===== config.mk =====
export PLATFORM = asap7
export DESIGN_NAME = processor_core
export DESIGN_NICKNAME = d
export VERILOG_FILES = /design/src/rtl/processor_pkg.sv /design/src/rtl/processor_alu.sv /design/src/rtl/processor_core.sv
export SDC_FILE = /design/constraint.sdc
export NUM_CORES = 1
export LEC_CHECK = 0
export ABC_AREA = 1
export BUFFER_PORTS_ARGS = -buffer_cell BUFx2_ASAP7_75t_R
export CAP_MARGIN = 20
export CORE_AREA = 1 1 22.5 12
export CORNER = WC
export CTS_BUF_LIST = BUFx4_ASAP7_75t_R BUFx8_ASAP7_75t_R BUFx16f_ASAP7_75t_R
export CTS_CLUSTER_DIAMETER = 5
export DETAILED_ROUTE_END_ITERATION = 8
export DIE_AREA = 0 0 23.5 13
export PLACE_DENSITY = 0.8
export SLEW_MARGIN = 10
export SYNTH_ARGS = -nofsm -noshare
export SYNTH_HDL_FRONTEND = slang
export SYNTH_HIERARCHICAL = 1
export SYNTH_MINIMUM_KEEP_SIZE = 0
export SYNTH_SLANG_ARGS = --single-unit

===== constraint.sdc =====
# times in ps, capacitances in fF
create_clock -name clk -period 1188 [get_ports clk]
set_clock_uncertainty 15 [all_clocks]
set_input_delay 178.2 -clock clk [delete_from_list [all_inputs] [get_ports clk]]
set_output_delay 178.2 -clock clk [all_outputs]
set_load 2 [all_outputs]

===== src/rtl/processor_pkg.sv =====
// Shared opcode, state and instruction-field definitions for the multi-cycle
// processor core and its ALU.
package processor_pkg;

  localparam logic [3:0] OP_NOP  = 4'h0;
  localparam logic [3:0] OP_ADD  = 4'h1;
  localparam logic [3:0] OP_ADDI = 4'h2;
  localparam logic [3:0] OP_SUB  = 4'h3;
  localparam logic [3:0] OP_MUL  = 4'h4;
  localparam logic [3:0] OP_NEG  = 4'h6;
  localparam logic [3:0] OP_BGEZ = 4'h8;
  localparam logic [3:0] OP_MOVE = 4'hA;
  localparam logic [3:0] OP_ST   = 4'hB;
  localparam logic [3:0] OP_LD   = 4'hC;
  localparam logic [3:0] OP_LI   = 4'hD;
  localparam logic [3:0] OP_J    = 4'hE;
  localparam logic [3:0] OP_HALT = 4'hF;

  localparam logic [2:0] S_IDLE   = 3'd0;
  localparam logic [2:0] S_FETCH  = 3'd1;
  localparam logic [2:0] S_OPND   = 3'd2;
  localparam logic [2:0] S_EXEC   = 3'd3;
  localparam logic [2:0] S_MEM    = 3'd4;
  localparam logic [2:0] S_HALTED = 3'd5;

  localparam int unsigned IR_W   = 8;
  localparam int unsigned OP_MSB = 7;
  localparam int unsigned OP_LSB = 4;
  localparam int unsigned RD_MSB = 3;
  localparam int unsigned RD_LSB = 2;
  localparam int unsigned RS_MSB = 1;
  localparam int unsigned RS_LSB = 0;

  // Instructions followed by an immediate word.
  function automatic logic has_operand(input logic [3:0] op);
    return op inside {OP_ADDI, OP_BGEZ, OP_ST, OP_LD, OP_LI, OP_J};
  endfunction

  function automatic logic is_illegal(input logic [3:0] op);
    return op inside {4'h5, 4'h7, 4'h9};
  endfunction

  function automatic logic writes_alu(input logic [3:0] op);
    return op inside {OP_ADD, OP_ADDI, OP_SUB, OP_MUL, OP_NEG, OP_MOVE, OP_LI};
  endfunction

endpackage


===== src/rtl/processor_alu.sv =====
// Combinational datapath for register-writing instructions; all results are
// modulo 2^DATA_W.
module processor_alu
  import processor_pkg::*;
#(
  parameter int unsigned DATA_W = 8
) (
  input  logic [3:0]        op,
  input  logic [DATA_W-1:0] rd_val,
  input  logic [DATA_W-1:0] rs_val,
  input  logic [DATA_W-1:0] imm,
  output logic [DATA_W-1:0] result
);

  always_comb begin
    result = rd_val;
    case (op)
      OP_ADD:  result = rd_val + rs_val;
      OP_ADDI: result = rd_val + imm;
      OP_SUB:  result = rd_val - rs_val;
      OP_MUL:  result = rd_val * rs_val;
      OP_NEG:  result = '0 - rd_val;
      OP_MOVE: result = rs_val;
      OP_LI:   result = imm;
      default: result = rd_val;
    endcase
  end

endmodule


===== src/rtl/processor_core.sv =====
// Multi-cycle fetch/operand/execute/memory core with a req/ack memory port,
// illegal-opcode trap, saturating cycle counter and register debug read.
module processor_core
  import processor_pkg::*;
#(
  parameter int unsigned DATA_W   = 8,
  parameter int unsigned ADDR_W   = 7,
  parameter int unsigned CC_W     = 8,
  parameter int unsigned RESET_PC = 0
) (
  input  logic              clk,
  input  logic              rst_n,
  input  logic              start,
  output logic              mem_req,
  output logic              mem_we,
  output logic [ADDR_W-1:0] mem_addr,
  output logic [DATA_W-1:0] mem_wdata,
  input  logic [DATA_W-1:0] mem_rdata,
  input  logic              mem_ack,
  output logic              busy,
  output logic              halted,
  output logic              err,
  output logic [CC_W-1:0]   cc,
  input  logic [1:0]        dbg_sel,
  output logic [DATA_W-1:0] dbg_reg
);

  localparam logic [ADDR_W-1:0] PC0 = ADDR_W'(RESET_PC);

  logic [2:0]        state;
  logic [IR_W-1:0]   ir;
  logic [DATA_W-1:0] imm;
  logic [DATA_W-1:0] alu_y;
  logic [ADDR_W-1:0] pc, pc_inc, exec_pc;
  logic [DATA_W-1:0] r [4];
  logic [3:0]        op, fetch_op;
  logic [1:0]        rd, rs;
  logic              xfer, active;

  assign op       = ir[OP_MSB:OP_LSB];
  assign rd       = ir[RD_MSB:RD_LSB];
  assign rs       = ir[RS_MSB:RS_LSB];
  assign fetch_op = mem_rdata[OP_MSB:OP_LSB];
  assign xfer     = mem_req & mem_ack;
  assign active   = state inside {S_FETCH, S_OPND, S_EXEC, S_MEM};
  assign busy     = active;
  assign halted   = (state == S_HALTED);
  assign dbg_reg  = r[dbg_sel];
  assign pc_inc   = pc + ADDR_W'(1);

  // Next fetch address out of EXEC, so the request can be registered there.
  always_comb begin
    exec_pc = pc;
    if (op == OP_J || (op == OP_BGEZ && !r[rd][DATA_W-1]))
      exec_pc = imm[ADDR_W-1:0];
  end

  processor_alu #(.DATA_W(DATA_W)) u_alu (
    .op    (op),
    .rd_val(r[rd]),
    .rs_val(r[rs]),
    .imm   (imm),
    .result(alu_y)
  );

  always_ff @(posedge clk or negedge rst_n) begin
    if (!rst_n) begin
      state     <= S_IDLE;
      mem_req   <= 1'b0;
      mem_we    <= 1'b0;
      mem_addr  <= '0;
      mem_wdata <= '0;
      err       <= 1'b0;
      cc        <= '0;
      pc        <= PC0;
      ir        <= '0;
      imm       <= '0;
      for (int unsigned i = 0; i < 4; i++) r[i] <= '0;
    end else begin
      if (active && cc != '1) cc <= cc + CC_W'(1);
      case (state)
        S_IDLE, S_HALTED: begin
          if (start) begin
            state    <= S_FETCH;
            pc       <= PC0;
            cc       <= '0;
            err      <= 1'b0;
            mem_req  <= 1'b1;
            mem_we   <= 1'b0;
            mem_addr <= PC0;
          end
        end
        S_FETCH: begin
          if (xfer) begin
            ir <= mem_rdata[IR_W-1:0];
            pc <= pc_inc;
            if (has_operand(fetch_op)) begin
              state    <= S_OPND;
              mem_addr <= pc_inc;
            end else begin
              state   <= S_EXEC;
              mem_req <= 1'b0;
            end
          end
        end
        S_OPND: begin
          if (xfer) begin
            imm     <= mem_rdata;
            pc      <= pc_inc;
            state   <= S_EXEC;
            mem_req <= 1'b0;
          end
        end
        S_EXEC: begin
          if (writes_alu(op)) r[rd] <= alu_y;
          pc <= exec_pc;
          if (op == OP_LD || op == OP_ST) begin
            state    <= S_MEM;
            mem_req  <= 1'b1;
            mem_we   <= (op == OP_ST);
            mem_addr <= imm[ADDR_W-1:0];
            if (op == OP_ST) mem_wdata <= r[rd];
          end else if (op == OP_HALT || is_illegal(op)) begin
            state <= S_HALTED;
            err   <= is_illegal(op);
          end else begin
            state    <= S_FETCH;
            mem_req  <= 1'b1;
            mem_addr <= exec_pc;
          end
        end
        S_MEM: begin
          if (xfer) begin
            if (!mem_we) r[rd] <= mem_rdata;
            state    <= S_FETCH;
            mem_we   <= 1'b0;
            mem_addr <= pc;
          end
        end
        default: state <= S_IDLE;
      endcase
    end
  end

endmodule


==> results of run 1 <==
-- through the flow --
step                       util  TNS, ps  hold WS, ps  instance area, sq um  cells
after floorplan               -        0         66.2                   133   1176
final                     0.611        0         71.4                   142   1319
after global routing      0.611        0         76.7                   142   1319
after CTS                 0.605        0         71.2                   140   1305
after detailed placement  0.593    -81.4         71.3                   137   1286
after global placement    0.593        0         70.8                   137   1286
-- worst reg2reg max path, stage by stage (launching register included) --
cell                     delay [ps]
DFFASRHQNx1_ASAP7_75t_R         118
NOR2x1_ASAP7_75t_R               41
BUFx3_ASAP7_75t_R                58
AO22x1_ASAP7_75t_R               51
AO221x1_ASAP7_75t_R              38
BUFx3_ASAP7_75t_R                47
AND2x2_ASAP7_75t_R               52
INVx1_ASAP7_75t_R                29
AOI21x1_ASAP7_75t_R              33
NOR2x1_ASAP7_75t_R               26
XOR2x2_ASAP7_75t_R               57
FAx1_ASAP7_75t_R                 85
FAx1_ASAP7_75t_R                 49
XOR2x2_ASAP7_75t_R               53
XOR2x2_ASAP7_75t_R               49
XOR2x2_ASAP7_75t_R               41
XOR2x2_ASAP7_75t_R               61
AND3x1_ASAP7_75t_R               44
OAI21x1_ASAP7_75t_R              18
NAND2x1_ASAP7_75t_R              23
AOI21x1_ASAP7_75t_R              19
NAND2x1_ASAP7_75t_R              19
AO21x2_ASAP7_75t_R               49
NAND3x1_ASAP7_75t_R              23
NAND2x1_ASAP7_75t_R              28
-- cells in the final DEF, fill, tap and decap left out, types with 15 or more instances in the layout --
master                     n
OAI21x1_ASAP7_75t_R       82
AND2x2_ASAP7_75t_R        57
DFFASRHQNx1_ASAP7_75t_R   84
NOR2x1_ASAP7_75t_R       112
NAND3x1_ASAP7_75t_R       45
BUFx2_ASAP7_75t_R         86
AND3x1_ASAP7_75t_R        20
NAND2x1_ASAP7_75t_R      124
OR3x1_ASAP7_75t_R         15
XOR2x2_ASAP7_75t_R        33
AOI21x1_ASAP7_75t_R       59
NAND2x2_ASAP7_75t_R       17
TIEHIx1_ASAP7_75t_R       84
INVx1_ASAP7_75t_R        157
AO21x1_ASAP7_75t_R       111
-- metal layers --
metal,wire length [microns],part of all wire
M7,0,0
M5,33,0.011
M4,546,0.18
M2,1240,0.40
M6,1,0.00032
M3,1260,0.41
-- synth_stat cells (9+ instances only) --
| cell type | count | area (sq um) |
|---|---|---|
| AND2x2_ASAP7_75t_R | 58 | 5.07 |
| AND3x1_ASAP7_75t_R | 20 | 1.75 |
| AO21x1_ASAP7_75t_R | 113 | 9.89 |
| AO221x1_ASAP7_75t_R | 10 | 1.46 |
| AO22x1_ASAP7_75t_R | 10 | 1.31 |
| AOI21x1_ASAP7_75t_R | 59 | 6.88 |
| AOI22x1_ASAP7_75t_R | 11 | 1.60 |
| BUFx2_ASAP7_75t_R | 32 | 2.33 |
| BUFx3_ASAP7_75t_R | 12 | 1.05 |
| DFFASRHQNx1_ASAP7_75t_R | 84 | 31.8 |
| FAx1_ASAP7_75t_R | 13 | 2.65 |
| INVx1_ASAP7_75t_R | 158 | 6.91 |
| NAND2x1_ASAP7_75t_R | 127 | 11.1 |
| NAND2x2_ASAP7_75t_R | 14 | 2.04 |
| NAND3x1_ASAP7_75t_R | 45 | 7.22 |
| NOR2x1_ASAP7_75t_R | 113 | 9.89 |
| NOR2x2_ASAP7_75t_R | 9 | 1.31 |
| OA21x2_ASAP7_75t_R | 14 | 1.43 |
| OAI21x1_ASAP7_75t_R | 82 | 9.56 |
| OR3x1_ASAP7_75t_R | 15 | 1.31 |
| XOR2x2_ASAP7_75t_R | 33 | 5.29 |
-- worst paths after layout --
check / startpoint / endpoint / depth (start not counted)
setup / recovery: ir[3] / r[15] / 24
hold reg to reg: cc[7] / cc[7] / 1
max in group asynchronous: rst_n / mem_wdata[7] / 2
min in group asynchronous: rst_n / cc[1] / 1
setup reg to reg: ir[3] / r[15] / 24
hold / removal: cc[7] / cc[7] / 1
-- area by class of cell --
type	count	area, sq um
Tap cell	80	2.33
Tie cell	84	3.67
Timing Repair Buffer	99	7.51
Sequential cell	84	31.8
Clock buffer	9	1.57
Clock inverter	7	0.919
Inverter	172	7.98
Fill cell	1264	90.0
Multi-Input combinational cell	784	85.7
-- timing repair --
| item | in CTS | in global routing |
|---|---|---|
| gates resized for setup | 1 | 7 |
| pin swaps | 3 | 13 |
| setup buffers | 3 | 14 |
| hold buffers | 0 | 0 |
| setup endpoints to repair | 8 | 12 |
-- sequential cells by signal, indices dropped and copies added, names as in the netlist --
name	cells
err	1
mem_wdata	8
ir	8
mem_req	1
mem_we	1
state	3
r	32
imm	8
pc	7
cc	8
mem_addr	7
-- logic make-up (layout without fill, tap and decap cells) --
family,count (synthesis),in the layout
compound gates,311,311
xor+xnor,41,41
fa+ha+maj,13,13
buf+inv,224,287
flops,84,84
other cells,1,84
simple gates,419,419
==> Flow_metrics.wiki, run 1 <==
{| class="wikitable"
! Metric !! Value
|-
| Status || finished clean
|-
| Kind of start point of the critical path || flip-flop
|-
| Share of synthesized area occupied by flip-flops and latches || 0.246
|-
| Warnings from Yosys || 33
|-
| Synth Flop Type || DFFASRHQNx1_ASAP7_75t_R
|-
| Global routing usage on M2 || 0.337
|-
| Dominant combinational cell family by area after synthesis || simple AND/OR/NAND/NOR gates
|-
| Required time of the critical path || 1226 ps
|-
| Slew at the pin with the worst max-slew slack || 277 ps
|-
| Max-slew violation count || 0
|-
| CP most frequent cell || XOR2x2_ASAP7_75t_R
|-
| Post-CTS clock slew at the launch and capture registers of the worst setup and hold paths || 29 ps
|-
| CTS tree || built
|-
| Final count of hold timing violations || 0
|-
| Critical path's slowest cell || DFFASRHQNx1_ASAP7_75t_R
|-
| Port Buf Inserts || 49
|-
| Synthesized flop and latch total || 84
|-
| Count of pins on the block boundary || 50
|-
| Crit end category || flip-flop
|-
| Max-cap viol count || 0
|-
| Buffers from clock root to sink, at most || 2
|-
| Final setup vio count || 0
|-
| First-pass GRT wire length || 4780 microns
|-
| Post-layout worst setup margin || 33.8 ps
|-
| Fin nets || 1261
|-
| Post-layout minimum cycle time || 1154 ps
|-
| Effective utilization at floorplan || 0.560
|-
| Setup repair after global routing missed its margin || false
|-
| Maximum fanout along the worst path || 8
|-
| Fmax || 0.866 GHz
|-
| Crit path DAT || 1192 ps
|-
| Slew Limit Headroom || 0.135
|-
| Class of the worst hold path || flip-flop to flip-flop
|-
| Post-synthesis cell count || 1093
|-
| Die boundary height || 13 microns
|-
| DIE AREA || 306 sq um
|-
| Cells along the critical path || NOR2x1, BUFx3, AO22x1, AO221x1, BUFx3, AND2x2, INVx1, AOI21x1, NOR2x1, XOR2x2, FAx1, FAx1, XOR2x2, XOR2x2, XOR2x2, XOR2x2, AND3x1, OAI21x1, NAND2x1, AOI21x1, NAND2x1, AO21x2, NAND3x1, NAND2x1
|-
| Pin count of the biggest net entering global routing || 55
|-
| Type of the worst setup path || flip-flop to flip-flop
|-
| Violation count after the first detailed-routing iteration || 256
|-
| Fraction of M3 tracks used by global routing || 0.205
|-
| Post-route DRC || 0
|-
| Clock latency on the worst-skew pair || 84 ps
|-
| Vias in the first global route || 8758
|-
| HPWL Detailed || 2460 microns
|-
| GRT Util Overall || 0.124
|-
| Core area || 232 sq um
|-
| M4 track demand over resource || 0.0570
|-
| Horizontal die dimension || 23.5 microns
|-
| Post-DRT Antenna Nets || 0
|-
| Total wirelength of the detailed-routed design || 3080 microns
|-
| Root cell of the clock tree || BUFx8_ASAP7_75t_R
|-
| Final weighted congestion in routability-driven placement || 0.658
|-
| Antenna diodes || 0
|-
| Post-detailed-route via-to-cell ratio || 7.63
|-
| Area growth syn-to-layout || 9.16%
|-
| Worst setup slack after placement || -23.9 ps
|-
| Wire length per cell || 2.34 microns
|-
| Grt total ovfl || 0
|-
| Post-synthesis cell area || 130 sq um
|-
| Most heavily used metal layer in global routing || M2
|-
| TritonCTS buffer count || 9
|-
| Fraction of the mapped netlist area in simple logic gates || 0.327
|-
| Top cell family by delay on the critical path || XOR/XNOR gates
|-
| Buf/Inv on CP || 3
|-
| Complex-gate fraction of the synthesized area || 0.260
|-
| Proportion of layout cells with a drive suffix above 1 || 0.230
|-
| Async set-reset flop share out of synthesis || 1.00
|-
| CTS Sinks || 84
|-
| Setup slack, reg-to-reg || 34 ps
|-
| XOR/XNOR Fraction of Synth Area || 0.0507
|-
| Number of cell rows || 40
|-
| Via total after detailed routing || 10070
|-
| Longest individual stage delay on the worst path || 118 ps
|-
| Adder-cell share of the synthesized area || 0.0205
|-
| Count of different cell masters after synthesis || 43
|-
| H-tree depth || 3
|-
| Mapped Avg Cell Area || 0.119 sq um
|-
| First-pass iteration count of the detailed router || 4
|-
| Part of the cycle the worst path needs || 0.972
|}
Power of run 1 is left out: the tool's default activity adds up to more than one toggle a clock period on the data nets, which glitch-free logic cannot reach.
==> inputs of run 2 (changes only) <==
--- a/config.mk
+++ b/config.mk
@@ -5,16 +5,16 @@
 export SDC_FILE = /design/constraint.sdc
 export NUM_CORES = 1
 export LEC_CHECK = 0
-export ABC_AREA = 1
 export BUFFER_PORTS_ARGS = -buffer_cell BUFx2_ASAP7_75t_R
 export CAP_MARGIN = 20
-export CORE_AREA = 1 1 22.5 12
+export CORE_AREA = 1 1 21.3 11.4
 export CORNER = WC
 export CTS_BUF_LIST = BUFx4_ASAP7_75t_R BUFx8_ASAP7_75t_R BUFx16f_ASAP7_75t_R
 export CTS_CLUSTER_DIAMETER = 5
 export DETAILED_ROUTE_END_ITERATION = 8
-export DIE_AREA = 0 0 23.5 13
-export PLACE_DENSITY = 0.8
+export DIE_AREA = 0 0 22.3 12.4
+export PLACE_DENSITY = 0.79
+export SETUP_SLACK_MARGIN = 50.0
 export SLEW_MARGIN = 10
 export SYNTH_ARGS = -nofsm -noshare
 export SYNTH_HDL_FRONTEND = slang
==> run 2 against run 1 <==
Against the previous run: synthesized cell count down 17%; largest cell class unchanged; sequential share of layout area rose by 2.9 points; routed wire length is 6.2% lower; cell count is 14% lower; highest routed layer is now M5; fmax increased by 1.8%; design area decreased by 11%.
==> Flow_metrics.wiki, run 2 <==
{| class="wikitable"
! Metric !! Value
|-
| Yosys top cell area share || 0.281 (+0.0349)
|-
| Wire length per cell || 2.54 microns (+8.9%)
|-
| Synth cell count leaders || 99 x INVx1_ASAP7_75t_R, 86 x AO21x1_ASAP7_75t_R, 84 x DFFASRHQNx1_ASAP7_75t_R
|-
| Share of synthesized area occupied by flip-flops and latches || 0.281 (+0.0349)
|-
| Origin of the worst min-delay path || r[26]
|-
| CTS Sinks || 84 (unchanged)
|-
| Launching instance or port of the critical path || ir[1]
|-
| Count of different cell masters after synthesis || 44 (+2.3%)
|-
| Async set-reset flop share out of synthesis || 1.00 (unchanged)
|-
| Fin nets || 1083 (-14%)
|-
| Post-DRT Antenna Nets || 0 (unchanged)
|-
| Synthesized flop and latch total || 84 (unchanged)
|-
| Kind of start point of the critical path || flip-flop
|-
| Slew Limit Headroom || 0.200 (+0.0655)
|-
| Effective utilization at floorplan || 0.546 (-0.0136)
|-
| M4 Routed Length || 597 microns (+9.3%)
|-
| Longest individual stage delay on the worst path || 122 ps (+4 ps)
|-
| Placed inst area || 120 sq um (-13%)
|-
| Largest register by flop count || r
|-
| Count of pins on the block boundary || 50 (unchanged)
|-
| Required time of the critical path || 1236 ps (+10 ps)
|-
| GRT Util Overall || 0.123 (-0.00118)
|-
| Core area || 208 sq um (-10%)
|-
| Finished layout cell area || 126 sq um (-11%)
|-
| Crit path DAT || 1182 ps (-10 ps)
|-
| Status || finished clean
|-
| Via total after detailed routing || 9419 (-6.5%)
|-
| Maximum fanout along the worst path || 5 (-3)
|-
| Final weighted congestion in routability-driven placement || 0.631 (-4.1%)
|-
| Highest-count cells in the layout ignoring fill and taps || 99 x INVx1_ASAP7_75t_R, 87 x BUFx2_ASAP7_75t_R, 84 x DFFASRHQNx1_ASAP7_75t_R, 84 x TIEHIx1_ASAP7_75t_R, 79 x AO21x1_ASAP7_75t_R
|-
| Most common cell in the netlist || INVx1_ASAP7_75t_R
|-
| HPWL Detailed || 2190 microns (-11%)
|-
| Total Negative Setup Slacks || 0 ps (unchanged)
|-
| Wire length on M3 || 1110 microns (-12%)
|-
| Post-detailed-route via-to-cell ratio || 8.29 (+8.6%)
|-
| Setup repair after global routing missed its margin || true
|-
| Port Buf Inserts || 49 (unchanged)
|-
| Post-layout minimum cycle time || 1134 ps (-20.6 ps)
|-
| Buffers from clock root to sink, at most || 2 (unchanged)
|-
| H-tree depth || 3 (unchanged)
|-
| Pin count of the biggest net entering global routing || 60 (+9.1%)
|-
| Area growth syn-to-layout || 10.6%
|-
| Horizontal die dimension || 22.3 microns (-5.1%)
|-
| Post-synthesis cell count || 909 (-17%)
|-
| Antenna diodes || 0 (unchanged)
|-
| Clock latency on the worst-skew pair || 99 ps (+15 ps)
|-
| Cells along the critical path || BUFx10, NAND2x2, OA211x2, AO21x2, BUFx6f, AND2x4, XOR2x2, XNOR2x2, XNOR2x2, FAx1, FAx1, XNOR2x2, XNOR2x2, XNOR2x1, XNOR2x2, XNOR2x2, AO221x1, AOI21x1, AND3x1, AOI21x1
|-
| DIE AREA || 277 sq um (-9.5%)
|-
| Part of the cycle the worst path needs || 0.954 (-0.0174)
|-
| Type of the worst setup path || flip-flop to flip-flop
|-
| Crit end category || flip-flop
|-
| CP most frequent cell || XNOR2x2_ASAP7_75t_R
|-
| Uppermost signal routing layer after detailed routing || M5
|-
| TritonCTS buffer count || 9 (unchanged)
|-
| Hold Slack || 68.8 ps (-2.66 ps)
|-
| Post-layout worst setup margin || 54.4 ps (+20.6 ps)
|-
| Mapped Avg Cell Area || 0.125 sq um (+5.3%)
|-
| Die boundary height || 12.4 microns (-4.6%)
|-
| Proportion of layout cells with a drive suffix above 1 || 0.344 (+0.114)
|-
| Post-CTS clock slew at the launch and capture registers of the worst setup and hold paths || 42 ps (+13 ps)
|-
| Post-synthesis cell area || 114 sq um (-12%)
|-
| CTS tree || built
|-
| Vias in the first global route || 7717 (-12%)
|-
| Post-route DRC || 0 (unchanged)
|-
| Max-slew violation count || 0 (unchanged)
|-
| Worst setup slack after placement || 37.6 ps (+61.5 ps)
|-
| Violation count after the first detailed-routing iteration || 274 (+7.0%)
|-
| Number of buffers added to fix hold violations after cts || 0 (unchanged)
|-
| Post-synth top area cell || DFFASRHQNx1_ASAP7_75t_R
|-
| Warnings from Yosys || 33 (unchanged)
|-
| Fmax || 0.882 GHz (+1.8%)
|-
| Synth Flop Type || DFFASRHQNx1_ASAP7_75t_R
|-
| Flip-flop count of the largest register after layout || 32 (unchanged)
|-
| Max-cap viol count || 0 (unchanged)
|-
| Slew at the pin with the worst max-slew slack || 256 ps (-21.0 ps)
|-
| Class of the worst hold path || flip-flop to flip-flop
|-
| Startpoint of the worst-slack reg-to-reg timing path || ir[1]
|-
| Number of cell rows || 38 (-5.0%)
|-
| Post-route M2 wirelength || 1140 microns (-8.0%)
|-
| First-pass GRT wire length || 4250 microns (-11%)
|-
| First-pass iteration count of the detailed router || 4 (unchanged)
|-
| Final setup vio count || 0 (unchanged)
|-
| Most common cell after layout, fill and taps aside || INVx1_ASAP7_75t_R
|-
| Total wirelength of the detailed-routed design || 2890 microns (-6.2%)
|-
| Root cell of the clock tree || BUFx4_ASAP7_75t_R
|-
| Final count of hold timing violations || 0 (unchanged)
|-
| Critical path's slowest cell || DFFASRHQNx1_ASAP7_75t_R
|-
| Top area cells in the synthesized netlist || DFFASRHQNx1_ASAP7_75t_R 28%, AO21x1_ASAP7_75t_R 6.6%, XNOR2x2_ASAP7_75t_R 5.8%, NAND2x1_ASAP7_75t_R 5.7%, AOI21x1_ASAP7_75t_R 5.2%
|-
| Grt total ovfl || 0 (unchanged)
|}
[run 2: cell types whose count changed after synthesis, moves of 42 or more]
cell / before / now
NOR2x1_ASAP7_75t_R: 113 / 48
OAI21x1_ASAP7_75t_R: 82 / 10
NAND2x1_ASAP7_75t_R: 127 / 74
AND3x1_ASAP7_75t_R: 20 / 67
NAND3x1_ASAP7_75t_R: 45 / 3
INVx1_ASAP7_75t_R: 158 / 99
[run 2: logic make-up (layout without fill, tap and decap cells)]
kind of cell,count (synthesis),count (layout),share of synthesized area
DFF,84,84,0.281
xor gates and xnor gates,56,56,0.0795
AOI/OAI and AO/OA,279,279,0.280
buffers and inverters,158,226,0.0807
and+or+nand+nor,308,308,0.244
adders and majority gates,23,23,0.0349
other,1,84,0.000385
[run 2: area by class of cell]
cell class | count | area (sq um)
Tap cell | 76 | 2.22
Clock buffer | 11 | 1.12
Multi-Input combinational cell | 666 | 72.8
Clock inverter | 4 | 0.321
Fill cell | 1102 | 82.2
Tie cell | 84 | 3.67
Sequential cell | 84 | 31.8
Timing Repair Buffer | 108 | 8.95
Inverter | 103 | 4.58
[run 2: per-stage QoR]
| step | instances | util |
|---|---|---|
| 3_5_place_dp | 1083 | 0.578 |
| 5_1_grt | 1136 | 0.604 |
| 4_1_cts | 1109 | 0.592 |
| 3_3_place_gp | 1083 | 0.578 |
| 2_1_floorplan | 992 | - |
| 6_report | 1136 | 0.604 |
[run 2: what timing repair did]
item,in CTS,in global routing
hold endpoints to repair,0,0
cloned,4,4
endpoints found under the setup margin,7,12
setup buffers,7,23
resized for setup,18,18
pin swaps,9,14
[run 2: metal layers]
layer / vias up / global-route usage
M7: - / 0
M6: 0 / 0
M5: 0 / 0.0175
M4: 73 / 0.0645
M3: 992 / 0.183
M2: 5042 / 0.344
M1: 3312 / -
[run 2: worst max-delay path: cells and delay by family (launching register included)]
family / cells / cell delay (ps)
fa+ha+maj: 2 / 165
simple gates: 3 / 84
xor+xnor: 8 / 404
compound gates: 5 / 215
flops: 1 / 122
buf+inv: 2 / 86
[run 2: final timing paths]
path,to,slack [ps],cells past startpoint
worst min register to register,r[26],69,1
max in group asynchronous,r[5],846,2
worst max-delay path,r[15],54,20
min in group asynchronous,mem_addr[4],105,1
worst min-delay path,r[26],69,1
worst max register to register,r[15],54,20
Power of run 2 is left out for the same reason.
